Note: the PDK is modified. The flow below ran on ASAP7 with modified .lib files, in which the cells' delays, pin capacitances and power were randomly rescaled. The results are therefore not those of the original ASAP7. The other PDK files (.lef, .gds, wire RC) are unchanged.

<file path="config.mk">
export PLATFORM = asap7
export DESIGN_NAME = clock_set_arbiter
export DESIGN_NICKNAME = d
export VERILOG_FILES = /design/src/rtl/clock_set_arbiter.sv
export SDC_FILE = /design/constraint.sdc
export NUM_CORES = 1
export LEC_CHECK = 0
export BC_NLDM_LIB_FILES = /design/modified/asap7sc7p5t_AO_RVT_FF_nldm_211120.lib /design/modified/asap7sc7p5t_INVBUF_RVT_FF_nldm_220122.lib /design/modified/asap7sc7p5t_OA_RVT_FF_nldm_211120.lib /design/modified/asap7sc7p5t_SIMPLE_RVT_FF_nldm_211120.lib /design/modified/asap7sc7p5t_SEQ_RVT_FF_nldm_220123.lib
export BUFFER_PORTS_ARGS = -buffer_cell BUFx4_ASAP7_75t_R
export CORE_MARGIN = 1.2
export CORE_UTILIZATION = 30
export CORNER = BC
export CTS_CLUSTER_DIAMETER = 5
export CTS_CLUSTER_SIZE = 28
export DETAILED_ROUTE_END_ITERATION = 10
export PLACE_DENSITY = 0.59
export SLEW_MARGIN = 15
export SYNTH_ARGS = -nofsm -noshare
export SYNTH_HDL_FRONTEND = slang
export SYNTH_SLANG_ARGS = --single-unit
export TNS_END_PERCENT = 30
</file>
<file path="constraint.sdc">
# times in ps, capacitances in fF
create_clock -name clk -period 385 [get_ports clk]
set_input_delay 38.5 -clock clk [delete_from_list [all_inputs] [get_ports clk]]
set_output_delay 38.5 -clock clk [all_outputs]
set_load 2 [all_outputs]
</file>
<file path="src/rtl/clock_set_arbiter.sv">
// Round-robin button/UART arbiter producing one-cycle sec/min/hour increment strobes.
// Defining CLOCK_ARB_REPEAT_EN adds auto-repeat while a button is held.
module clock_set_arbiter #(
    parameter int GAP_CYC    = 2,
    parameter int REPEAT_CYC = 25000000
) (
    input  logic       clk,
    input  logic       rst,
    input  logic       i_btn_sec,
    input  logic       i_btn_min,
    input  logic       i_btn_hour,
    input  logic       i_uart_valid,
    input  logic [1:0] i_uart_sel,
    output logic       o_uart_ready,
    output logic       o_inc_sec,
    output logic       o_inc_min,
    output logic       o_inc_hour,
    output logic       o_src,
    output logic       o_busy
);
    typedef enum logic [1:0] {
        IDLE  = 2'd0,
        ISSUE = 2'd1,
        GAP   = 2'd2
    } state_t;

    state_t     state_q, state_d;
    logic [2:0] btn_prev_q, btn_prev_d;
    logic [2:0] btn_pend_q, btn_pend_d;
    logic       uart_pend_q, uart_pend_d;
    logic [1:0] uart_sel_q, uart_sel_d;
    logic       last_src_q, last_src_d;
    logic       grant_src_q, grant_src_d;
    logic [2:0] grant_tgt_q, grant_tgt_d;
    logic [7:0] gap_cnt_q, gap_cnt_d;
    logic [2:0] inc_q, inc_d;
    logic       src_q, src_d;
    logic       busy_q, busy_d;
    logic       ready_q, ready_d;

    logic [2:0] btn_in;
    logic [2:0] btn_rise;
    logic [2:0] btn_rep;
    logic       any_req;
    logic       pick_uart;
    logic [2:0] pick_tgt;
    logic       uart_acc;

    assign btn_in   = {i_btn_hour, i_btn_min, i_btn_sec};
    assign btn_rise = btn_in & ~btn_prev_q;
    assign uart_acc = i_uart_valid & ready_q;

`ifdef CLOCK_ARB_REPEAT_EN
    localparam int HW = $clog2(REPEAT_CYC + 1);

    logic [HW-1:0] hold_q [3];
    logic [HW-1:0] hold_d [3];

    // Counter restarts on each press and wraps every REPEAT_CYC held cycles.
    always_comb begin
        btn_rep = '0;
        for (int i = 0; i < 3; i++) begin
            hold_d[i] = '0;
            if (btn_in[i] && !btn_rise[i]) begin
                if (hold_q[i] == HW'(REPEAT_CYC - 1)) begin
                    btn_rep[i] = 1'b1;
                end else begin
                    hold_d[i] = hold_q[i] + HW'(1);
                end
            end
        end
    end

    always_ff @(posedge clk) begin
        for (int i = 0; i < 3; i++) begin
            if (!rst) begin
                hold_q[i] <= '0;
            end else begin
                hold_q[i] <= hold_d[i];
            end
        end
    end
`else
    logic unused_repeat;
    assign unused_repeat = ^REPEAT_CYC;
    assign btn_rep       = '0;
`endif

    // Alternate on a tie; buttons are fixed priority sec > min > hour.
    always_comb begin
        any_req   = (|btn_pend_q) | uart_pend_q;
        pick_uart = uart_pend_q & (~(|btn_pend_q) | ~last_src_q);
        pick_tgt  = 3'b000;
        if (pick_uart) begin
            unique case (uart_sel_q)
                2'd0:    pick_tgt = 3'b001;
                2'd1:    pick_tgt = 3'b010;
                2'd2:    pick_tgt = 3'b100;
                default: pick_tgt = 3'b000;
            endcase
        end else if (btn_pend_q[0]) begin
            pick_tgt = 3'b001;
        end else if (btn_pend_q[1]) begin
            pick_tgt = 3'b010;
        end else if (btn_pend_q[2]) begin
            pick_tgt = 3'b100;
        end
    end

    always_comb begin
        state_d     = state_q;
        btn_prev_d  = btn_in;
        btn_pend_d  = btn_pend_q;
        uart_pend_d = uart_pend_q;
        uart_sel_d  = uart_sel_q;
        last_src_d  = last_src_q;
        grant_src_d = grant_src_q;
        grant_tgt_d = grant_tgt_q;
        gap_cnt_d   = gap_cnt_q;
        inc_d       = 3'b000;
        src_d       = src_q;

        unique case (state_q)
            IDLE: begin
                if (any_req) begin
                    state_d     = ISSUE;
                    grant_src_d = pick_uart;
                    grant_tgt_d = pick_tgt;
                    inc_d       = pick_tgt;
                    src_d       = pick_uart;
                end
            end
            ISSUE: begin
                if (grant_src_q) begin
                    uart_pend_d = 1'b0;
                end else begin
                    btn_pend_d = btn_pend_q & ~grant_tgt_q;
                end
                last_src_d = grant_src_q;
                gap_cnt_d  = 8'(GAP_CYC - 1);
                state_d    = GAP;
            end
            GAP: begin
                // Issue straight out of the gap so strobes can be GAP_CYC+1 apart.
                if (gap_cnt_q != 8'd0) begin
                    gap_cnt_d = gap_cnt_q - 8'd1;
                end else if (any_req) begin
                    state_d     = ISSUE;
                    grant_src_d = pick_uart;
                    grant_tgt_d = pick_tgt;
                    inc_d       = pick_tgt;
                    src_d       = pick_uart;
                end else begin
                    state_d = IDLE;
                end
            end
            default: state_d = IDLE;
        endcase

        btn_pend_d = btn_pend_d | btn_rise | btn_rep;

        if (uart_acc && (i_uart_sel != 2'd3)) begin
            uart_pend_d = 1'b1;
            uart_sel_d  = i_uart_sel;
        end

        ready_d = ~(uart_pend_q | uart_pend_d);
        busy_d  = (state_d != IDLE) | (|btn_pend_d) | uart_pend_d;
    end

    always_ff @(posedge clk) begin
        if (!rst) begin
            state_q     <= IDLE;
            btn_prev_q  <= 3'b111;
            btn_pend_q  <= 3'b000;
            uart_pend_q <= 1'b0;
            uart_sel_q  <= 2'd0;
            last_src_q  <= 1'b1;
            grant_src_q <= 1'b0;
            grant_tgt_q <= 3'b000;
            gap_cnt_q   <= 8'd0;
            inc_q       <= 3'b000;
            src_q       <= 1'b0;
            busy_q      <= 1'b0;
            ready_q     <= 1'b0;
        end else begin
            state_q     <= state_d;
            btn_prev_q  <= btn_prev_d;
            btn_pend_q  <= btn_pend_d;
            uart_pend_q <= uart_pend_d;
            uart_sel_q  <= uart_sel_d;
            last_src_q  <= last_src_d;
            grant_src_q <= grant_src_d;
            grant_tgt_q <= grant_tgt_d;
            gap_cnt_q   <= gap_cnt_d;
            inc_q       <= inc_d;
            src_q       <= src_d;
            busy_q      <= busy_d;
            ready_q     <= ready_d;
        end
    end

    assign o_inc_sec    = inc_q[0];
    assign o_inc_min    = inc_q[1];
    assign o_inc_hour   = inc_q[2];
    assign o_src        = src_q;
    assign o_busy       = busy_q;
    assign o_uart_ready = ready_q;

endmodule

</file>
<file path="asap7_excerpts/config.mk">
# Excerpt of asap7/config.mk
# The design's config.mk overrides what is set with ?=.
export DONT_USE_CELLS          = *x1p*_ASAP7* *xp*_ASAP7*
export DONT_USE_CELLS          += SDF* ICG*
export PLACE_DENSITY ?= 0.60
export MIN_ROUTING_LAYER       ?= M2
export MIN_CLK_ROUTING_LAYER   ?= M4
export MAX_ROUTING_LAYER       ?= M7
</file>
<file path="asap7_excerpts/tech.lef">
# Excerpt of asap7/lef/asap7_tech_1x_201209.lef
LAYER M2
  TYPE ROUTING ;
  DIRECTION HORIZONTAL ;
  WIDTH 0.018 ;
  PITCH 0.045 0.036 ;
END M2
LAYER M3
  TYPE ROUTING ;
  DIRECTION VERTICAL ;
  PITCH 0.036 ;
  WIDTH 0.018 ;
END M3
LAYER M4
  TYPE ROUTING ;
  DIRECTION HORIZONTAL ;
  PITCH 0.048 ;
  WIDTH 0.024 ;
END M4
LAYER M5
  TYPE ROUTING ;
  DIRECTION VERTICAL ;
  PITCH 0.048 ;
  WIDTH 0.024 ;
END M5
LAYER M6
  TYPE ROUTING ;
  DIRECTION HORIZONTAL ;
  PITCH 0.064 ;
  WIDTH 0.032 ;
END M6
LAYER M7
  TYPE ROUTING ;
  DIRECTION VERTICAL ;
  PITCH 0.064 ;
  WIDTH 0.032 ;
  TYPE ROUTING ;
  DIRECTION VERTICAL ;
END M7
# Excerpt of asap7/lef/asap7sc7p5t_28_R_1x_220121a.lef
SITE asap7sc7p5t
  CLASS CORE ;
  SIZE 0.054 BY 0.270 ;
END asap7sc7p5t
</file>
<file path="asap7_excerpts/setRC.tcl">
# Excerpt of asap7/setRC.tcl
# kohm/um and fF/um, for estimates until the routed wires are extracted.
set_layer_rc -layer M2 -resistance 4.62311E-02 -capacitance 1.84542E-01
set_layer_rc -layer M3 -resistance 3.63251E-02 -capacitance 1.53955E-01
set_layer_rc -layer M4 -resistance 2.03083E-02 -capacitance 1.89434E-01
set_layer_rc -layer M5 -resistance 1.93005E-02 -capacitance 1.71593E-01
set_layer_rc -layer M6 -resistance 1.18619E-02 -capacitance 1.76146E-01
set_layer_rc -layer M7 -resistance 1.25311E-02 -capacitance 1.47030E-01
set_wire_rc -signal -resistance 3.23151E-02 -capacitance 1.73323E-01
set_wire_rc -clock -resistance 5.13971E-02 -capacitance 1.44549E-01
</file>
<file path="asap7_excerpts/modified/cells.lib">
/* modified .lib: these are not the original PDK's values */
/* Excerpt of the modified library that the flow read. It holds, for a selection of cell families,
   the type with the most total area after synthesis (run 1). Some cells of the worst setup path
   after synthesis (run 1) are included. Some of that path's arcs have their delay table, with only
   the index points near the path's slews and loads. The other tables are samples, cut to their
   first index points. Units and nominal conditions, the same in each file, are given once.
   Everything else is left out. */
/* /design/modified/asap7sc7p5t_AO_RVT_FF_nldm_211120.lib (modified) */
library (asap7sc7p5t_AO_RVT_FF_nldm_211120) {
  delay_model : table_lookup;
  capacitive_load_unit (1,ff);
  leakage_power_unit : "1pW";
  time_unit : "1ps";
  voltage_unit : "1V";
  nom_voltage : 0.77;
  lu_table_template (delay_template_7x7_x1) {
    variable_1 : input_net_transition;
    variable_2 : total_output_net_capacitance;
  }
  cell (AO21x1_ASAP7_75t_R) {
    area : 0.08748;
    leakage_power () {
      value : 36.9068;
    }
    pin (Y) {
      direction : output;
      function : "(A1 * A2) + (B)";
      max_capacitance : 46.08;
      timing () {
        related_pin : "A1";
        timing_sense : positive_unate;
        timing_type : combinational;
        cell_rise (delay_template_7x7_x1) {
          index_1 ("5, 10, 20");
          index_2 ("0.72, 1.44, 2.88");
          values ( \
            "14.3974, 17.0535, 21.8108", \
            "15.4226, 18.0829, 22.834", \
            "17.1199, 19.8289, 24.6305" \
          );
        }
      }
    }
    pin (A1) {
      direction : input;
      capacitance : 0.675809;
    }
    pin (A2) {
      direction : input;
      capacitance : 0.691249;
    }
    pin (B) {
      direction : input;
      capacitance : 0.691565;
    }
  }
}
/* /design/modified/asap7sc7p5t_INVBUF_RVT_FF_nldm_220122.lib (modified) */
library (asap7sc7p5t_INVBUF_RVT_FF_nldm_211120) {
  lu_table_template (delay_template_7x7_x1) {
    variable_1 : input_net_transition;
    variable_2 : total_output_net_capacitance;
  }
  power_lut_template (power_template_7x7_x1) {
    variable_1 : input_transition_time;
    variable_2 : total_output_net_capacitance;
  }
  cell (BUFx4f_ASAP7_75t_R) {
    area : 0.11664;
    leakage_power () {
      value : 83.4994;
    }
    pin (Y) {
      direction : output;
      function : "A";
      max_capacitance : 184.32;
      timing () {
        related_pin : "A";
        timing_sense : positive_unate;
        timing_type : combinational;
        cell_rise (delay_template_7x7_x1) {
          index_1 ("5, 10");
          index_2 ("2.88, 5.76");
          values ( \
            "20.1183, 23.9207", \
            "22.6176, 26.3587" \
          );
        }
      }
    }
    pin (A) {
      direction : input;
      capacitance : 1.35154;
    }
  }
  cell (INVx1_ASAP7_75t_R) {
    area : 0.04374;
    leakage_power () {
      value : 15.3296;
    }
    pin (Y) {
      direction : output;
      function : "!A";
      max_capacitance : 46.08;
      timing () {
        related_pin : "A";
        timing_sense : negative_unate;
        timing_type : combinational;
        cell_rise (delay_template_7x7_x1) {
          index_1 ("5, 10, 20");
          index_2 ("0.72, 1.44");
          values ( \
            "9.72983, 13.4295", \
            "12.4987, 16.5799", \
            "16.4172, 21.8382" \
          );
        }
      }
      internal_power () {
        related_pin : "A";
        rise_power (power_template_7x7_x1) {
          index_1 ("5, 10, 20");
          index_2 ("0.72, 1.44, 2.88");
          values ( \
            "0.104596, 0.107725, 0.110291", \
            "0.100708, 0.102591, 0.104497", \
            "0.102066, 0.102802, 0.103416" \
          );
        }
      }
    }
    pin (A) {
      direction : input;
      capacitance : 0.752088;
    }
  }
}
/* /design/modified/asap7sc7p5t_OA_RVT_FF_nldm_211120.lib (modified) */
library (asap7sc7p5t_OA_RVT_FF_nldm_211120) {
  lu_table_template (delay_template_7x7_x1) {
    variable_1 : input_net_transition;
    variable_2 : total_output_net_capacitance;
  }
  power_lut_template (power_template_7x7_x1) {
    variable_1 : input_transition_time;
    variable_2 : total_output_net_capacitance;
  }
  cell (OA21x2_ASAP7_75t_R) {
    area : 0.10206;
    leakage_power () {
      value : 78.1394;
    }
    pin (Y) {
      direction : output;
      function : "(A1 * B) + (A2 * B)";
      max_capacitance : 92.16;
      timing () {
        related_pin : "A2";
        timing_sense : positive_unate;
        timing_type : combinational;
        cell_rise (delay_template_7x7_x1) {
          index_1 ("10, 20");
          index_2 ("2.88, 5.76, 11.52");
          values ( \
            "38.2632, 46.9954, 62.8956", \
            "43.7024, 52.4386, 68.3304" \
          );
        }
      }
      internal_power () {
        related_pin : "B";
        when : "(!A1 * A2)";
        rise_power (power_template_7x7_x1) {
          index_1 ("5, 10, 20");
          index_2 ("1.44, 2.88, 5.76");
          values ( \
            "0.168036, 0.175812, 0.184478", \
            "0.16347, 0.17073, 0.179856", \
            "0.159789, 0.164985, 0.168185" \
          );
        }
      }
    }
    pin (A1) {
      direction : input;
      capacitance : 0.946086;
    }
    pin (A2) {
      direction : input;
      capacitance : 0.99219;
    }
    pin (B) {
      direction : input;
      capacitance : 0.973571;
    }
  }
}
/* /design/modified/asap7sc7p5t_SIMPLE_RVT_FF_nldm_211120.lib (modified) */
library (asap7sc7p5t_SIMPLE_RVT_FF_nldm_250407) {
  lu_table_template (delay_template_7x7) {
    variable_1 : input_net_transition;
    variable_2 : total_output_net_capacitance;
  }
  cell (AND3x1_ASAP7_75t_R) {
    area : 0.08748;
    cell_leakage_power : 32.886;
    leakage_power () {
      value : 32.886;
    }
    pin (Y) {
      direction : output;
      function : "(A * B * C)";
      max_capacitance : 46.08;
    }
    pin (A) {
      direction : input;
      capacitance : 0.757854;
    }
    pin (B) {
      direction : input;
      capacitance : 0.710439;
    }
    pin (C) {
      direction : input;
      capacitance : 0.748684;
    }
  }
  cell (AND5x2_ASAP7_75t_R) {
    area : 0.2916;
    pin (Y) {
      direction : output;
      function : "(A * B * C * D * E)";
      max_capacitance : 368.64;
      timing () {
        related_pin : "B";
        timing_sense : positive_unate;
        timing_type : combinational;
        cell_rise (delay_template_7x7) {
          index_1 ("20, 40, 80");
          index_2 ("5.76, 11.52");
          values ( \
            "55.9431, 70.2694", \
            "61.7085, 76.2083", \
            "69.2618, 83.9437" \
          );
        }
      }
    }
    pin (A) {
      direction : input;
      capacitance : 1.26049;
    }
    pin (B) {
      direction : input;
      capacitance : 1.20478;
    }
    pin (C) {
      direction : input;
      capacitance : 1.24165;
    }
    pin (D) {
      direction : input;
      capacitance : 1.20302;
    }
    pin (E) {
      direction : input;
      capacitance : 1.18943;
    }
  }
  cell (NAND2x1_ASAP7_75t_R) {
    area : 0.08748;
    cell_leakage_power : 36.5114;
    leakage_power () {
      value : 36.5114;
    }
    pin (Y) {
      direction : output;
      function : "(!A) + (!B)";
      max_capacitance : 46.08;
      timing () {
        related_pin : "A";
        timing_sense : negative_unate;
        timing_type : combinational;
        cell_rise (delay_template_7x7) {
          index_1 ("5, 10");
          index_2 ("0.72, 1.44, 2.88");
          values ( \
            "11.0896, 13.9528, 19.5185", \
            "13.4334, 16.3137, 21.9173" \
          );
        }
      }
    }
    pin (A) {
      direction : input;
      capacitance : 1.12214;
    }
    pin (B) {
      direction : input;
      capacitance : 1.12377;
    }
  }
  cell (NOR2x1_ASAP7_75t_R) {
    area : 0.08748;
    cell_leakage_power : 17.8904;
    leakage_power () {
      value : 17.8904;
    }
    pin (Y) {
      direction : output;
      function : "(!A * !B)";
      max_capacitance : 46.08;
      timing () {
        related_pin : "A";
        timing_sense : negative_unate;
        timing_type : combinational;
        cell_rise (delay_template_7x7) {
          index_1 ("5, 10");
          index_2 ("0.72, 1.44, 2.88");
          values ( \
            "14.3467, 18.341, 26.1534", \
            "16.9236, 21.0455, 28.897" \
          );
        }
      }
    }
    pin (A) {
      direction : input;
      capacitance : 1.10033;
    }
    pin (B) {
      direction : input;
      capacitance : 1.11523;
    }
  }
  cell (OR2x6_ASAP7_75t_R) {
    area : 0.17496;
    pin (Y) {
      direction : output;
      function : "(A) + (B)";
      max_capacitance : 184.32;
      timing () {
        related_pin : "A";
        timing_sense : positive_unate;
        timing_type : combinational;
        cell_rise (delay_template_7x7) {
          index_1 ("5, 10, 20, 40");
          index_2 ("2.88, 5.76, 11.52");
          values ( \
            "24.6215, 27.7639, 33.0423", \
            "27.2048, 30.3402, 35.6246", \
            "32.2275, 35.3455, 40.6007", \
            "39.6759, 42.9248, 48.2713" \
          );
        }
      }
    }
    pin (A) {
      direction : input;
      capacitance : 1.14635;
    }
    pin (B) {
      direction : input;
      capacitance : 1.14146;
    }
  }
  cell (OR4x1_ASAP7_75t_R) {
    area : 0.10206;
    cell_leakage_power : 42.3399;
    leakage_power () {
      value : 42.3399;
    }
    pin (Y) {
      direction : output;
      function : "(A) + (B) + (C) + (D)";
      max_capacitance : 46.08;
    }
    pin (A) {
      direction : input;
      capacitance : 0.676638;
    }
    pin (B) {
      direction : input;
      capacitance : 0.632054;
    }
    pin (C) {
      direction : input;
      capacitance : 0.630704;
    }
    pin (D) {
      direction : input;
      capacitance : 0.649356;
    }
  }
}
/* /design/modified/asap7sc7p5t_SEQ_RVT_FF_nldm_220123.lib (modified) */
library (asap7sc7p5t_SEQ_RVT_FF_nldm_220123) {
  lu_table_template (delay_template_7x7) {
    variable_1 : input_net_transition;
    variable_2 : total_output_net_capacitance;
  }
  power_lut_template (passive_power_template_7x1) {
    variable_1 : input_transition_time;
  }
  cell (DFFHQNx1_ASAP7_75t_R) {
    area : 0.2916;
    leakage_power () {
      value : 102.475;
    }
    pin (QN) {
      direction : output;
      function : "IQN";
      max_capacitance : 46.08;
      timing () {
        related_pin : "CLK";
        timing_sense : non_unate;
        timing_type : rising_edge;
        cell_rise (delay_template_7x7) {
          index_1 ("5, 10");
          index_2 ("2.88, 5.76");
          values ( \
            "54.0168, 65.5949", \
            "55.9717, 67.5758" \
          );
        }
      }
    }
    pin (CLK) {
      direction : input;
      capacitance : 0.631632;
      internal_power () {
        when : "(!D * !QN)";
        fall_power (passive_power_template_7x1) {
          index_1 ("5, 10, 20");
          values ( \
            "0.423364, 0.419947, 0.416905" \
          );
        }
      }
    }
    pin (D) {
      direction : input;
      capacitance : 0.751833;
    }
    ff (IQN,IQNN) {
      clocked_on : "CLK";
      next_state : "!D";
    }
  }
}
</file>
Results with the modified .lib:
After elaboration in Yosys (flattened, before gate mapping)
Cells that the tools add are included.
- flip-flop bits (word level): 30
- output and inout bits: 6
- add/subtract/negate cells: 1
- equal/unequal tests: 7
- mux-type cells: 28
- bitwise logic cells: 15
- reductions and logical operators: 11
- operator list (kind ; count):
    2-to-1 mux 3 bit ; 10
    case mux 8 bit (2 select lines) ; 1
    case mux 3 bit (2 select lines) ; 2
    case mux 3 bit (3 select lines) ; 1
    2-to-1 mux 1 bit ; 8
    2-to-1 mux 8 bit ; 1
    nonzero test 8 bit ; 1
    subtractor 8 x 1 -> 8 bit (second input constant) ; 1
    AND 3 bit ; 2
    inequality test 2 bit (second input constant) ; 3
    inverter 3 bit ; 2
    case mux 2 bit (3 select lines) ; 1
    nonzero test 2 bit ; 3
    OR reduction 3 bit ; 2
    OR 1 bit ; 5
    == test 2 x 1 -> 1 bit (second input constant) ; 2
    == test 2 bit (second input constant) ; 2
    zero test 2 bit ; 2
    2-to-1 mux 2 bit ; 2
    case mux 1 bit (2 select lines) ; 2
    AND reduction 2 bit ; 2
    inverter 1 bit ; 3
    OR 3 bit ; 1
    AND 1 bit ; 2
    logical AND 1 bit ; 1

Longest topological paths before layout
Gate-level depths: netlist (run 1).
- depth after elaboration: 8
- depth in mapped cells: 6
- mapped depth without buffers: 5

Worst setup path before layout (run 1)
No wires, ideal clock.
- path kind: reg2reg
- start: reg gap_cnt_q[4]
- end: reg grant_tgt_q[0]
- arrival time: 260.0 ps
- data required time: 365.5 ps
- slack: 105.5 ps
- stages on the path, launching flop included: 6
- clock period less this slack: 279.5 ps
- cell sequence: DFFHQNx1 > AND5x2 > AND2x4 > OA21x2 > AND3x4 > OR2x6
- longest elaborated chain between the ends: 3
- ends and longest elaborated chain (what ; line ; RTL):
    start, declared ; 35 ; logic [7:0] gap_cnt_q, gap_cnt_d;
    start signal, assigned ; 195 ; gap_cnt_q <= gap_cnt_d;
    nonzero test 8 bit ; 145 ; if (gap_cnt_q != 8'd0) begin
    inequality test 2 bit (no source line) ; - ;
    AND reduction 2 bit (no source line) ; - ;
    end signal, assigned ; 194 ; grant_tgt_q <= grant_tgt_d;
    end, declared ; 34 ; logic [2:0] grant_tgt_q, grant_tgt_d;
No other way between the ends.
A chain may end at the register's enable or synchronous reset.

Worst setup path in the final report (run 1)
- start: reg state_q[1]
- end: reg gap_cnt_q[4]
- longest elaborated chain between the ends: 3
- elaborated cells on any way between the ends: 6
- those cells by class: eq/ne (3); mux (1); reduce/logical (2)
- ends and longest elaborated chain (what ; line ; RTL):
    start, declared ; 27 ; state_t state_q, state_d;
    start signal, assigned ; 187 ; state_q <= state_d;
    == test 2 bit / == test 2 x 1 -> 1 bit (equally long branches) ; 123 ; unique case (state_q)
    inequality test 2 bit (no source line) / nonzero test 2 bit (equally long branches) ; - ;
    AND reduction 2 bit (no source line) ; - ;
Parallel ways exist; a longest one is shown, timed or not.

Cells and area after synthesis (run 1), for the excerpt's cell types
- cells by type (cell ; count ; total area (um^2)):
    DFFHQNx1 ; 29 ; 8.456
    INVx1 ; 27 ; 1.181
    OA21x2 ; 11 ; 1.123
    AND3x1 ; 12 ; 1.050
    NAND2x1 ; 11 ; 0.962
    AO21x1 ; 10 ; 0.875
    OR4x1 ; 4 ; 0.408
    AND5x2 ; 1 ; 0.292
    NOR2x1 ; 3 ; 0.262
    BUFx4f ; 2 ; 0.233
    OR2x6 ; 1 ; 0.175
    types not in the excerpt (20) ; 47 ; 5.190
    total ; 158 ; 20.208

Slew, load and delay along the worst setup path after synthesis (run 1)
No wires, ideal clock.
- path kind: reg2reg
- clock arrival at the launching flip-flop: 0.0 ps
- arcs (cell ; pins ; edges ; input transition (ps) ; fanout ; load (fF) ; cell delay (ps) ; arrival at the output (ps)):
    DFFHQNx1 ; CLK -> QN ; rise -> rise ; 0.0 ; 5 ; 4.77 ; 59.6 ; 59.6
    AND5x2 ; B -> Y ; rise -> rise ; 46.3 ; 2 ; 2.38 ; 54.4 ; 114.0
    AND2x4 ; B -> Y ; rise -> rise ; 24.6 ; 4 ; 5.36 ; 33.2 ; 147.2
    OA21x2 ; A2 -> Y ; rise -> rise ; 19.5 ; 5 ; 3.97 ; 46.7 ; 194.0
    AND3x4 ; B -> Y ; rise -> rise ; 32.7 ; 2 ; 1.90 ; 38.8 ; 232.8
    OR2x6 ; A -> Y ; rise -> rise ; 14.6 ; 1 ; 0.75 ; 27.2 ; 260.0
- arrival time: 260.0 ps
- data required time: 365.5 ps
- slack: 105.5 ps

Results with the modified .lib:
==> results of run 1 <==
Yosys cell counts (all sizes together):
master   n  area [sq um]
OA21    11          1.12
AO221    1         0.146
OR4      4         0.408
DFFHQN  29          8.46
AND5     1         0.292
OAI21    3         0.350
AO32     1         0.117
AND3    14          1.36
AOI21    1         0.117
NOR2     3         0.262
OR2      1         0.175
OR3      1        0.0875
OA211    9          1.05
INV     30          1.43
AND4     4         0.408
AND2    11          1.02
NAND2   12          1.11
AO22     4         0.525
BUF      7         0.802
AO21    11         0.977
layout by cell type (no fill, tap or decap), types with 2 or more instances in the layout:
cell | Yosys | routed
NAND2x1_ASAP7_75t_R | 11 | 11
AO21x1_ASAP7_75t_R | 10 | 10
OR4x1_ASAP7_75t_R | 4 | 4
OA21x2_ASAP7_75t_R | 11 | 11
AND4x1_ASAP7_75t_R | 4 | 4
BUFx4_ASAP7_75t_R | 0 | 13
DFFHQNx1_ASAP7_75t_R | 29 | 29
BUFx2_ASAP7_75t_R | 3 | 6
INVx1_ASAP7_75t_R | 27 | 27
AO22x1_ASAP7_75t_R | 4 | 4
NOR2x1_ASAP7_75t_R | 3 | 3
OA211x2_ASAP7_75t_R | 9 | 9
INVx4_ASAP7_75t_R | 1 | 2
AND2x2_ASAP7_75t_R | 10 | 10
OAI21x1_ASAP7_75t_R | 3 | 3
AND3x1_ASAP7_75t_R | 12 | 12
metrics by stage:
| step | power (mW) | utilization [%] | hold WS, ps |
|---|---|---|---|
| floorplan | 0.149 | - | 42.4 |
| global placement | 0.156 | 35.1 | 68.5 |
| detailed placement | 0.156 | 35.1 | 68.7 |
| CTS | 0.221 | 36.1 | 0.805 |
| global route | 0.229 | 36.1 | 0.0320 |
| finish | 0.220 | 36.1 | 1.96 |
cell type report:
type,count,area share [%]
sequential,29,36.7
tap,58,7.33
clock buffer,7,2.40
clock inverter,1,0.379
timing repair buffer,13,5.75
inverter,30,6.19
multi-input combinational,92,41.3
state kept, by name (all words and copies together), names as in the netlist:
| signal | flops |
|---|---|
| gap_cnt_q | 8 |
| btn_pend_q | 3 |
| btn_prev_q | 3 |
| grant_tgt_q | 3 |
| inc_q | 3 |
| state_q | 2 |
| uart_sel_q | 2 |
| grant_src_q | 1 |
| last_src_q | 1 |
| o_busy | 1 |
| o_uart_ready | 1 |
| uart_pend_q | 1 |
worst min-delay path, stage by stage:
cell                 delay (ps)
BUFx4_ASAP7_75t_R            26
INVx1_ASAP7_75t_R            13
NAND2x1_ASAP7_75t_R          10
logic make-up (layout without fill, tap and decap cells):
| family | count (synthesis) | count (layout) |
|---|---|---|
| simple gates | 51 | 51 |
| flops | 29 | 29 |
| buf+inv | 37 | 51 |
| compound gates | 41 | 41 |
layer usage:
layer  wire (microns)  GRT usage (%)  part of all wire (%)  up-vias
M7                  0              0                     0        -
M6                  0              0                     0        0
M5                 15           1.98                   4.8        0
M4                 20           1.88                   6.5       15
M3                139           6.68                    45       39
M2                134           7.74                    43      659
M1                  -              -                     -      554
path summary, 6_finish.rpt:
kind / start / endpoint / depth (start not counted) / slack, ps
max: state_q[1]$_SDFF_PN0_ / gap_cnt_q[4]$_SDFFE_PN0P_ / 5 / 85
min: i_btn_hour / btn_prev_q[2]$_SDFF_PN1_ / 3 / 2
max reg2reg: state_q[1]$_SDFF_PN0_ / gap_cnt_q[4]$_SDFFE_PN0P_ / 5 / 85
min reg2reg: btn_prev_q[1]$_SDFF_PN1_ / btn_pend_q[1]$_SDFF_PN0_ / 2 / 69
power by group through the flow:
stage	sequential [mW]	clock, mW	combinational (mW)
after CTS	0.0849	0.0670	0.0693
after detailed placement	0.0871	0	0.0689
after global routing	0.0857	0.0706	0.0728
after global placement	0.0872	0	0.0692
after floorplan	0.0830	0	0.0663
final	0.0849	0.0660	0.0692
==> summary.txt, run 1 <==
Floorplanning
  • Number of placement rows: 29
  • Core box area: 63.8 sq um
  • Floorplan die area: 113 sq um
  • Die Width: 10.6 microns
  • Top-level I/O count: 14
  • Starting density of the core: 31.7%
  • Die outline height: 10.6 microns

CTS
  • CTS tree: built
  • Root buf cell: BUFx2_ASAP7_75t_R
  • Post-CTS setup repair buffer count: 0
  • Count of hold-fix buffers inserted at cts: 0
  • Clock latency of the later-clocked register in the worst-skew pair: 68 ps
  • Number of sinks on the clock net: 29
  • Count of H-tree levels built during CTS: 2
  • Count of cells resized by post-cts repair: 0
  • CTS max path bufs: 2
  • Clock slew at the register clock pins of the worst setup and hold paths: 41 ps
  • Number of buffers inserted during clock tree synthesis: 5

STA
  • Relative slew slack: 65.1%
  • Share of the clock period used by the worst path: 78.0%
  • Setup clock skew after layout: 5.48 ps
  • Slew at the pin closest to its max-slew limit: 112 ps
  • RSZ-0062 raised after global routing: no
  • Highest Clock Rate: 3330 MHz
  • Setup ws final: 84.7 ps
  • Slew Viols, Final: 0
  • Post-route minimum period: 300 ps
  • Endpoints failing hold: 0
  • Setup tns final: 0 ps
  • Final setup viols: 0

Critical path
  • Critical Path RT: 438 ps
  • Critical path launch point type: register
  • Critical path, cell by cell: INVx4 -> NAND2x1 -> OA211x2 -> AO21x1 -> OA21x2
  • Slowest cell delay on critical path: 93 ps
  • Cell type group with the largest total delay on the critical path: compound AO/OA/AOI/OAI gates
  • Cell with the biggest individual delay on the critical path: DFFHQNx1_ASAP7_75t_R
  • Highest fanout seen on the critical path: 7
  • Buffers & Inverters on Critical Path: 1
  • Worst Path Arrival: 354 ps
  • Type of the worst setup path: register to register
  • CP Capture Type: register

Cells and area
  • Total number of nets in the final design: 179
  • Area used by multi-input combinational logic: 9.52 sq um
  • FF+latch area: 8.46 sq um
  • Total inserted antenna cells: 0
  • Synth-to-Final Area Change: 14.1%
  • Final Instance Area: 23.1 sq um
  • Ratio of cells with drive above 1 in the final layout: 35.5%
  • Post-route non-filler standard cell count: 230
  • Fill cell count: 310

Place
  • Routability congestion estimate from global placement: 0.474
  • Inst Count DP: 222
  • Sum of net half-perimeters after detailed placement: 227 microns
  • Worst setup slack after placement: 83.3 ps
  • Post-Place Cell Area: 22.4 sq um
  • Number of I/O port buffers: 13

Global route
  • Congestion Overflow GR: 0
  • Via count of the first global-routing pass: 1217
  • Largest net degree at the start of global routing: 30
  • Global-route wire length before repair: 520 microns
  • Global routing usage summed across all routing layers: 3.71%

Synthesis
  • Post-synthesis share of cell area spent on xor and xnor gates: 0%
  • #FFs+latches synth: 29
  • Average cell area after synthesis: 0.128 sq um
  • Combinational family with the most area after synthesis: simple AND/OR/NAND/NOR gates
  • Simple-gate share of the synthesized area: 25.3%
  • Proportion of synthesized chip area in sequential cells: 41.8%
  • Arithmetic-cell share of the synthesized area counting full adders, half adders and majority gates: 0%
  • Ys Warns: 1
  • Compound-gate portion of the synthesized area: 21.8%
  • Netlist cell types: 31
  • Syn_nets: 166
  • Post-synth design cell area: 20.2 sq um
  • Gate count after technology mapping: 158

Route
  • Avg Vias per Cell: 5.51
  • Via count: 1267
  • Antenna-violating nets left: 0
  • Detailed-route wire length: 310 microns
  • Number of iterations in the first detailed-routing pass: 2
  • Residual DRC: 0
  • WL/cell: 1.35 microns
  • Number of design-rule violations left by the first detailed-router iteration: 18

Pwr
  • Portion of total power attributed to sequential cells: 38.6%
  • Cell Int Power: 0.120 mW
  • Logic pwr share: 31.5%
  • Proportion of total power due to net switching: 45.3%
  • Leak pwr: 8.21 nW
  • Share of total power in the clock network: 30.0%
  • Peak VDD IR: 0.00155 V
  • Power per cell area: 9540 mW/mm^2
  • Switching component of the power: 0.0997 mW

Status
  • Outcome: finished clean

Min path
  • Worst hold path class: input port to register

Job
  • MaxCap Viol Count: 0
Note: power is estimated with default switching activity, not from simulation.
==> run 2, diff against run 1 <==
- clock period: 385 -> 286 ps (I/O delays scaled with it)
Results with the modified .lib:
==> summary.txt, run 2 (synthesized netlist as in run 1, its figures left out) <==
Pwr
  • Peak VDD IR: 0.00213 V (+38%)
  • Leak pwr: 9.07 nW (+10%)
  • Power per cell area: 12400 mW/mm^2 (+30%)
  • Cell Int Power: 0.167 mW (+39%)
  • Share of total power in the clock network: 29.3% (-0.7 points)
  • Logic pwr share: 34.5% (+3.0 points)
  • Portion of total power attributed to sequential cells: 36.2% (-2.4 points)
  • Switching component of the power: 0.137 mW (+37%)
  • Proportion of total power due to net switching: 45.0% (-0.31 points)

Cells and area
  • Most frequent cells in the layout: DFFHQNx1_ASAP7_75t_R (28), INVx1_ASAP7_75t_R (27), BUFx4_ASAP7_75t_R (13), AND3x1_ASAP7_75t_R (12)
  • Flip-flop count of the largest register, all copies and words added: 8 (unchanged)
  • Ratio of cells with drive above 1 in the final layout: 41.2% (+5.7 points)
  • Total inserted antenna cells: 0 (unchanged)
  • Largest register by flop count: gap_cnt_q
  • Synth-to-Final Area Change: 20.8%
  • Total number of nets in the final design: 194 (+8.4%)
  • Leading cell type in the layout, fill and taps excluded: DFFHQNx1_ASAP7_75t_R

STA
  • Slew at the pin closest to its max-slew limit: 82.2 ps (-29.5 ps)
  • RSZ-0062 raised after global routing: yes
  • Setup tns final: 0 ps (unchanged)
  • Post-route minimum period: 283 ps (-17.3 ps)
  • Highest Clock Rate: 3530 MHz (+6.1%)
  • Setup ws final: 3.04 ps (-81.7 ps)
  • Relative slew slack: 74.3% (+9.2 points)
  • Endpoints failing hold: 0 (unchanged)
  • Final setup viols: 0 (unchanged)
  • Share of the clock period used by the worst path: 98.9% (+21 points)
  • Slew Viols, Final: 0 (unchanged)
  • Setup clock skew after layout: 6.39 ps (+0.909 ps)

Route
  • Antenna-violating nets left: 0 (unchanged)
  • WL/cell: 1.28 microns (-4.9%)
  • Via count: 1302 (+2.8%)
  • Residual DRC: 0 (unchanged)
  • M4 wire length: 18 microns (-10%)
  • Number of iterations in the first detailed-routing pass: 2 (unchanged)
  • Avg Vias per Cell: 5.31 (-3.5%)
  • Detailed-route wire length: 314 microns (+1.3%)
  • WL M2: 141 microns (+5.2%)
  • Amount of wire on M3 after detailed routing: 140 microns (+0.72%)
  • Number of design-rule violations left by the first detailed-router iteration: 18 (unchanged)

CTS
  • Number of sinks on the clock net: 29 (unchanged)
  • Root buf cell: BUFx2_ASAP7_75t_R
  • Clock slew at the register clock pins of the worst setup and hold paths: 43 ps (+2 ps)
  • CTS tree: built
  • Count of H-tree levels built during CTS: 2 (unchanged)
  • Clock latency of the later-clocked register in the worst-skew pair: 68 ps (about the same)
  • Number of buffers inserted during clock tree synthesis: 5 (unchanged)
  • CTS max path bufs: 2 (unchanged)

Global route
  • Global-route wire length before repair: 554 microns (+6.5%)
  • Via count of the first global-routing pass: 1284 (+5.5%)
  • Congestion Overflow GR: 0 (unchanged)
  • Largest net degree at the start of global routing: 19 (-37%)
  • Global routing usage summed across all routing layers: 3.95% (+0.24 points)

Place
  • Routability congestion estimate from global placement: 0.487 (+2.6%)
  • Worst setup slack after placement: 7.64 ps (-75.6 ps)
  • Sum of net half-perimeters after detailed placement: 244 microns (+7.3%)
  • Number of I/O port buffers: 13 (unchanged)

Critical path
  • Critical path launch point type: register
  • Critical Path RT: 338 ps (-101 ps)
  • CP Capture Type: register
  • Highest fanout seen on the critical path: 6 (-1)
  • Worst Path Arrival: 335 ps (-19 ps)
  • Type of the worst setup path: register to register

Floorplanning
  • Core box area: 63.8 sq um (unchanged)
  • Floorplan die area: 113 sq um (unchanged)
  • Top-level I/O count: 14 (unchanged)
  • Die Width: 10.6 microns (unchanged)
  • Number of placement rows: 29 (unchanged)
  • Starting density of the core: 31.7% (unchanged)
  • Die outline height: 10.6 microns (unchanged)

Status
  • Outcome: finished clean

Job
  • MaxCap Viol Count: 0 (unchanged)

Min path
  • Worst hold path class: input port to register
run 2: changes by cell type in the layout (fill, tap and decap cells not counted), sizes merged:
| cell | before | now |
|---|---|---|
| BUF | 20 | 35 |
run 2: per-stage QoR:
step                      total power, mW  std cells  util [%]  hold WS, ps  area [sq um]
after CTS                           0.305        243      37.9         12.6          24.2
after global placement              0.216        231      36.4         66.3          23.3
after global routing                0.317        245      38.2         10.6          24.4
after floorplan                     0.201        158         -         32.5          20.2
after detailed placement            0.216        231      36.4         66.7          23.3
final                               0.303        245      38.2         13.9          24.4
run 2: metal layers:
metal / track usage [%] / part of all wire (%) / up-vias
M7: 0 / 0 / -
M6: 0 / 0 / 0
M5: 2.06 / 4.5 / 0
M4: 1.80 / 5.7 / 14
M3: 6.79 / 45 / 40
M2: 8.83 / 45 / 664
M1: - / - / 584
run 2: worst max-delay path, stage by stage, from the launching register on:
cell	delay, ps
DFFHQNx1_ASAP7_75t_R	69
AND5x2_ASAP7_75t_R	51
AND2x4_ASAP7_75t_R	34
OAI21x1_ASAP7_75t_R	39
NAND2x1_ASAP7_75t_R	25
OA211x2_ASAP7_75t_R	47
run 2: power groups by stage:
| stage | clock network [mW] | registers [mW] | logic (mW) |
|---|---|---|---|
| 5_1_grt | 0.0955 | 0.111 | 0.111 |
| 2_1_floorplan | 0 | 0.112 | 0.0892 |
| 3_5_place_dp | 0 | 0.114 | 0.102 |
| 4_1_cts | 0.0902 | 0.110 | 0.104 |
| 6_report | 0.0888 | 0.110 | 0.105 |
| 3_3_place_gp | 0 | 0.114 | 0.102 |
run 2: layout make-up:
class                      instances  area (sq um)
fill                             319          39.4
multi-input combinational         92          9.52
sequential                        29          8.47
timing repair buffer              28          2.65
tap                               58          1.69
inverter                          30          1.43
clock buffer                       7         0.554
clock inverter                     1        0.0875
run 2: what timing repair did:
| action | CTS | global route |
|---|---|---|
| setup buffers | 1 | 2 |
| pin swaps | 0 | 1 |
| resized for setup | 0 | 1 |
| setup endpoints to repair | 2 | 5 |
| hold buffers | 3 | 0 |
| hold endpoints to repair | 3 | 0 |
run 2: path summary, 6_finish.rpt:
path,depth (start not counted),slack [ps],to,start
min,4,14,btn_prev_q[2]$_SDFF_PN1_,i_btn_hour
max,5,3,grant_tgt_q[1]$_SDFFE_PN0P_,gap_cnt_q[3]$_SDFFE_PN0P_
max reg2reg,5,3,grant_tgt_q[1]$_SDFFE_PN0P_,gap_cnt_q[3]$_SDFFE_PN0P_
min reg2reg,2,69,btn_pend_q[1]$_SDFF_PN0_,btn_prev_q[1]$_SDFF_PN1_
==> run 3, diff against run 2 <==
- ABC_AREA: default -> 1
- CAP_MARGIN: default -> 10
- SLEW_MARGIN: 15 -> default
Results with the modified .lib:
==> summary.txt, run 3 <==
Status
  • Outcome: finished clean

CTS
  • Number of sinks on the clock net: 29 (unchanged)
  • CTS max path bufs: 2 (unchanged)
  • CTS tree: built
  • Clock slew at the register clock pins of the worst setup and hold paths: 41 ps (-2 ps)
  • Number of buffers inserted during clock tree synthesis: 5 (unchanged)
  • Count of H-tree levels built during CTS: 2 (unchanged)
  • Root buf cell: BUFx2_ASAP7_75t_R
  • Clock latency of the later-clocked register in the worst-skew pair: 68 ps (about the same)

Cells and area
  • Most frequent cells in the layout: DFFHQNx1_ASAP7_75t_R (29), INVx1_ASAP7_75t_R (24), NAND2x1_ASAP7_75t_R (23), AOI21x1_ASAP7_75t_R (23), BUFx4_ASAP7_75t_R (13)
  • Flip-flop count of the largest register, all copies and words added: 8 (unchanged)
  • Synth-to-Final Area Change: 20.6%
  • Total number of nets in the final design: 208 (+7.2%)
  • Total inserted antenna cells: 0 (unchanged)
  • Largest register by flop count: gap_cnt_q
  • Ratio of cells with drive above 1 in the final layout: 30.3% (-11 points)
  • Leading cell type in the layout, fill and taps excluded: DFFHQNx1_ASAP7_75t_R

Synthesis
  • Prevailing post-synth register cell: DFFHQNx1_ASAP7_75t_R
  • Most instantiated library cell after synthesis: DFFHQNx1_ASAP7_75t_R
  • Synth async-reset ratio: 0% (unchanged)
  • Netlist cell types: 25 (-19%)
  • Average cell area after synthesis: 0.130 sq um (+2.0%)
  • Combinational family with the most area after synthesis: simple AND/OR/NAND/NOR gates
  • Simple-gate share of the synthesized area: 29.0% (+3.7 points)
  • Compound-gate portion of the synthesized area: 23.6% (+1.8 points)
  • Post-synth design cell area: 22.4 sq um (+11%)
  • #FFs+latches synth: 29 (unchanged)
  • Proportion of synthesized chip area in sequential cells: 37.7% (-4.2 points)
  • Commonest cells in the synthesized netlist: DFFHQNx1_ASAP7_75t_R (29), INVx1_ASAP7_75t_R (24), AOI21x1_ASAP7_75t_R (23), NAND2x1_ASAP7_75t_R (23), AO21x1_ASAP7_75t_R (12)
  • Arithmetic-cell share of the synthesized area counting full adders, half adders and majority gates: 0% (unchanged)
  • Syn_nets: 180 (+8.4%)
  • Post-synth top area cell: DFFHQNx1_ASAP7_75t_R
  • Post-synthesis share of cell area spent on xor and xnor gates: 1.43% (+1.4 points)
  • Ys Warns: 1 (unchanged)
  • Gate count after technology mapping: 172 (+8.9%)
  • Share of the synthesized area in the top cell type: 37.7% (-4.2 points)
  • Area contributors post-synth: DFFHQNx1_ASAP7_75t_R (38%), AOI21x1_ASAP7_75t_R (12%), NAND2x1_ASAP7_75t_R (9.0%), NAND3x1_ASAP7_75t_R (5.7%), AO21x1_ASAP7_75t_R (4.7%)

Floorplanning
  • Number of placement rows: 31 (+6.9%)
  • Top-level I/O count: 14 (unchanged)
  • Starting density of the core: 31.2% (-0.43 points)
  • Die outline height: 11.0 microns (+4.2%)
  • Die Width: 11.0 microns (+4.2%)
  • Core box area: 71.9 sq um (+13%)
  • Floorplan die area: 122 sq um (+8.5%)

Global route
  • Global routing usage summed across all routing layers: 3.78% (-0.17 points)
  • Global-route wire length before repair: 597 microns (+7.8%)
  • Largest net degree at the start of global routing: 13 (-6)
  • Congestion Overflow GR: 0 (unchanged)
  • Via count of the first global-routing pass: 1347 (+4.9%)

Place
  • Worst setup slack after placement: 16.7 ps (+9.05 ps)
  • Sum of net half-perimeters after detailed placement: 267 microns (+9.4%)
  • Routability congestion estimate from global placement: 0.514 (+5.5%)
  • Number of I/O port buffers: 13 (unchanged)

Critical path
  • Cell with the biggest individual delay on the critical path: DFFHQNx1_ASAP7_75t_R
  • Termination of the worst setup path: gap_cnt_q[2]$_SDFFE_PN0P_
  • Critical path depth: 7 (+2)
  • Critical path, cell by cell: INVx5 -> NOR2x2 -> BUFx6f -> INVx6 -> BUFx3 -> NAND3x1 -> AOI21x1
  • FF-to-FF path depth: 7 (+2)
  • Reg-to-Reg End: gap_cnt_q[2]$_SDFFE_PN0P_
  • Worst Path Arrival: 327 ps (-7 ps)
  • Type of the worst setup path: register to register
  • Critical Path RT: 338 ps (about the same)
  • Worst setup startpoint: state_q[1]$_SDFF_PN0_
  • Critical path launch point type: register
  • Slowest cell delay on critical path: 70 ps (about the same)
  • Buffers & Inverters on Critical Path: 4 (+4)
  • Reg2Reg Launch Point: state_q[1]$_SDFF_PN0_
  • CP Capture Type: register
  • Cell type group with the largest total delay on the critical path: buffers and inverters
  • Highest fanout seen on the critical path: 6 (unchanged)
  • Register-to-Register Setup Slack: 11 ps (+8 ps)

Min path
  • Worst Hold Depth: 3 (-1)
  • Critical hold path startpoint: rst
  • Worst hold path class: input port to register

STA
  • Share of the clock period used by the worst path: 96.1% (-2.8 points)
  • Final setup viols: 0 (unchanged)
  • Setup clock skew after layout: 5.61 ps (-0.784 ps)
  • Relative slew slack: 73.4% (-0.94 points)
  • Setup tns final: 0 ps (unchanged)
  • Post-route minimum period: 275 ps (-8.06 ps)
  • RSZ-0062 raised after global routing: no
  • Setup ws final: 11.1 ps (+8.06 ps)
  • Endpoints failing hold: 0 (unchanged)
  • Slew Viols, Final: 0 (unchanged)
  • Highest Clock Rate: 3640 MHz (+2.9%)
  • Slew at the pin closest to its max-slew limit: 85.2 ps (+3.02 ps)

Route
  • Number of design-rule violations left by the first detailed-router iteration: 5 (-13)
  • Residual DRC: 0 (unchanged)
  • Number of iterations in the first detailed-routing pass: 2 (unchanged)
  • Detailed-route wire length: 340 microns (+8.3%)
  • WL/cell: 1.29 microns (+0.87%)
  • Via count: 1369 (+5.1%)
  • Antenna-violating nets left: 0 (unchanged)
  • Avg Vias per Cell: 5.21 (-2.1%)

Job
  • MaxCap Viol Count: 0 (unchanged)

Pwr
  • Leak pwr: 9.11 nW (+0.42%)
  • Peak VDD IR: 0.00172 V (-20%)
  • Power per cell area: 10500 mW/mm^2 (-15%)
[run 3: cell count changes after synthesis, sizes merged, moves of 9 or more]
cell,change
AOI21,+22
NAND2,+13
OA21,-10
OA211,-9
[run 3: cells by family (layout without fill, tap and decap cells)]
group           Yosys count  after routing
simple gates             64             64
compound gates           44             44
flops                    29             29
buf+inv                  33             62
xor+xnor                  2              2
[run 3: through the flow]
step / util [%] / area [sq um] / total power, mW / instances / hold slack (ps)
floorplan: - / 22.4 / 0.170 / 172 / 39.1
global placement: 35.9 / 25.8 / 0.184 / 250 / 55.5
finish: 37.7 / 27.1 / 0.285 / 263 / 2.91
CTS: 37.4 / 26.8 / 0.286 / 261 / 1.17
detailed placement: 35.9 / 25.8 / 0.183 / 250 / 55.4
global route: 37.7 / 27.1 / 0.296 / 263 / 0.505
[run 3: where the power goes]
group	switching (mW)	internal [mW]
Clock	0.0648	0.0386
Sequential	0.00839	0.0951
Combinational	0.0519	0.0260
Total	0.125	0.160
[run 3: layer usage]
layer  GRT usage, %  routed length (microns)
M2             9.27                      165
M3             6.18                      144
M4             1.54                       15
M5             1.69                       14
M6                0                        0
M7                0                        0
[run 3: how the worst min path moves through the flow]
stage	slack [ps]	endpoint
6_report	3	uart_sel_q[0]$_SDFFE_PN0P_
2_1_floorplan	39	uart_sel_q[0]$_SDFFE_PN0P_
4_1_cts	1	uart_sel_q[0]$_SDFFE_PN0P_
3_5_place_dp	55	uart_sel_q[1]$_SDFFE_PN0P_
3_3_place_gp	56	uart_sel_q[1]$_SDFFE_PN0P_
5_1_grt	0.5	uart_sel_q[1]$_SDFFE_PN0P_
[run 3: final cells by class]
class | instances | area, sq um
timing repair buffer | 26 | 2.46
multi-input combinational | 110 | 12.1
clock buffer | 8 | 0.831
tap | 62 | 1.81
fill | 357 | 44.8
sequential | 29 | 8.46
inverter | 28 | 1.39
[run 3: worst min-delay path, delay by kind of cell]
family                 cells  cell delay (ps)
buffers and inverters      1               34
AOI/OAI and AO/OA          2               25
[run 3: timing repair]
item                       CTS  global route
hold buffers                 3             1
gates resized for setup      0             0
setup endpoints to repair    0             1
setup buffers                0             1
hold endpoints to repair     3             1
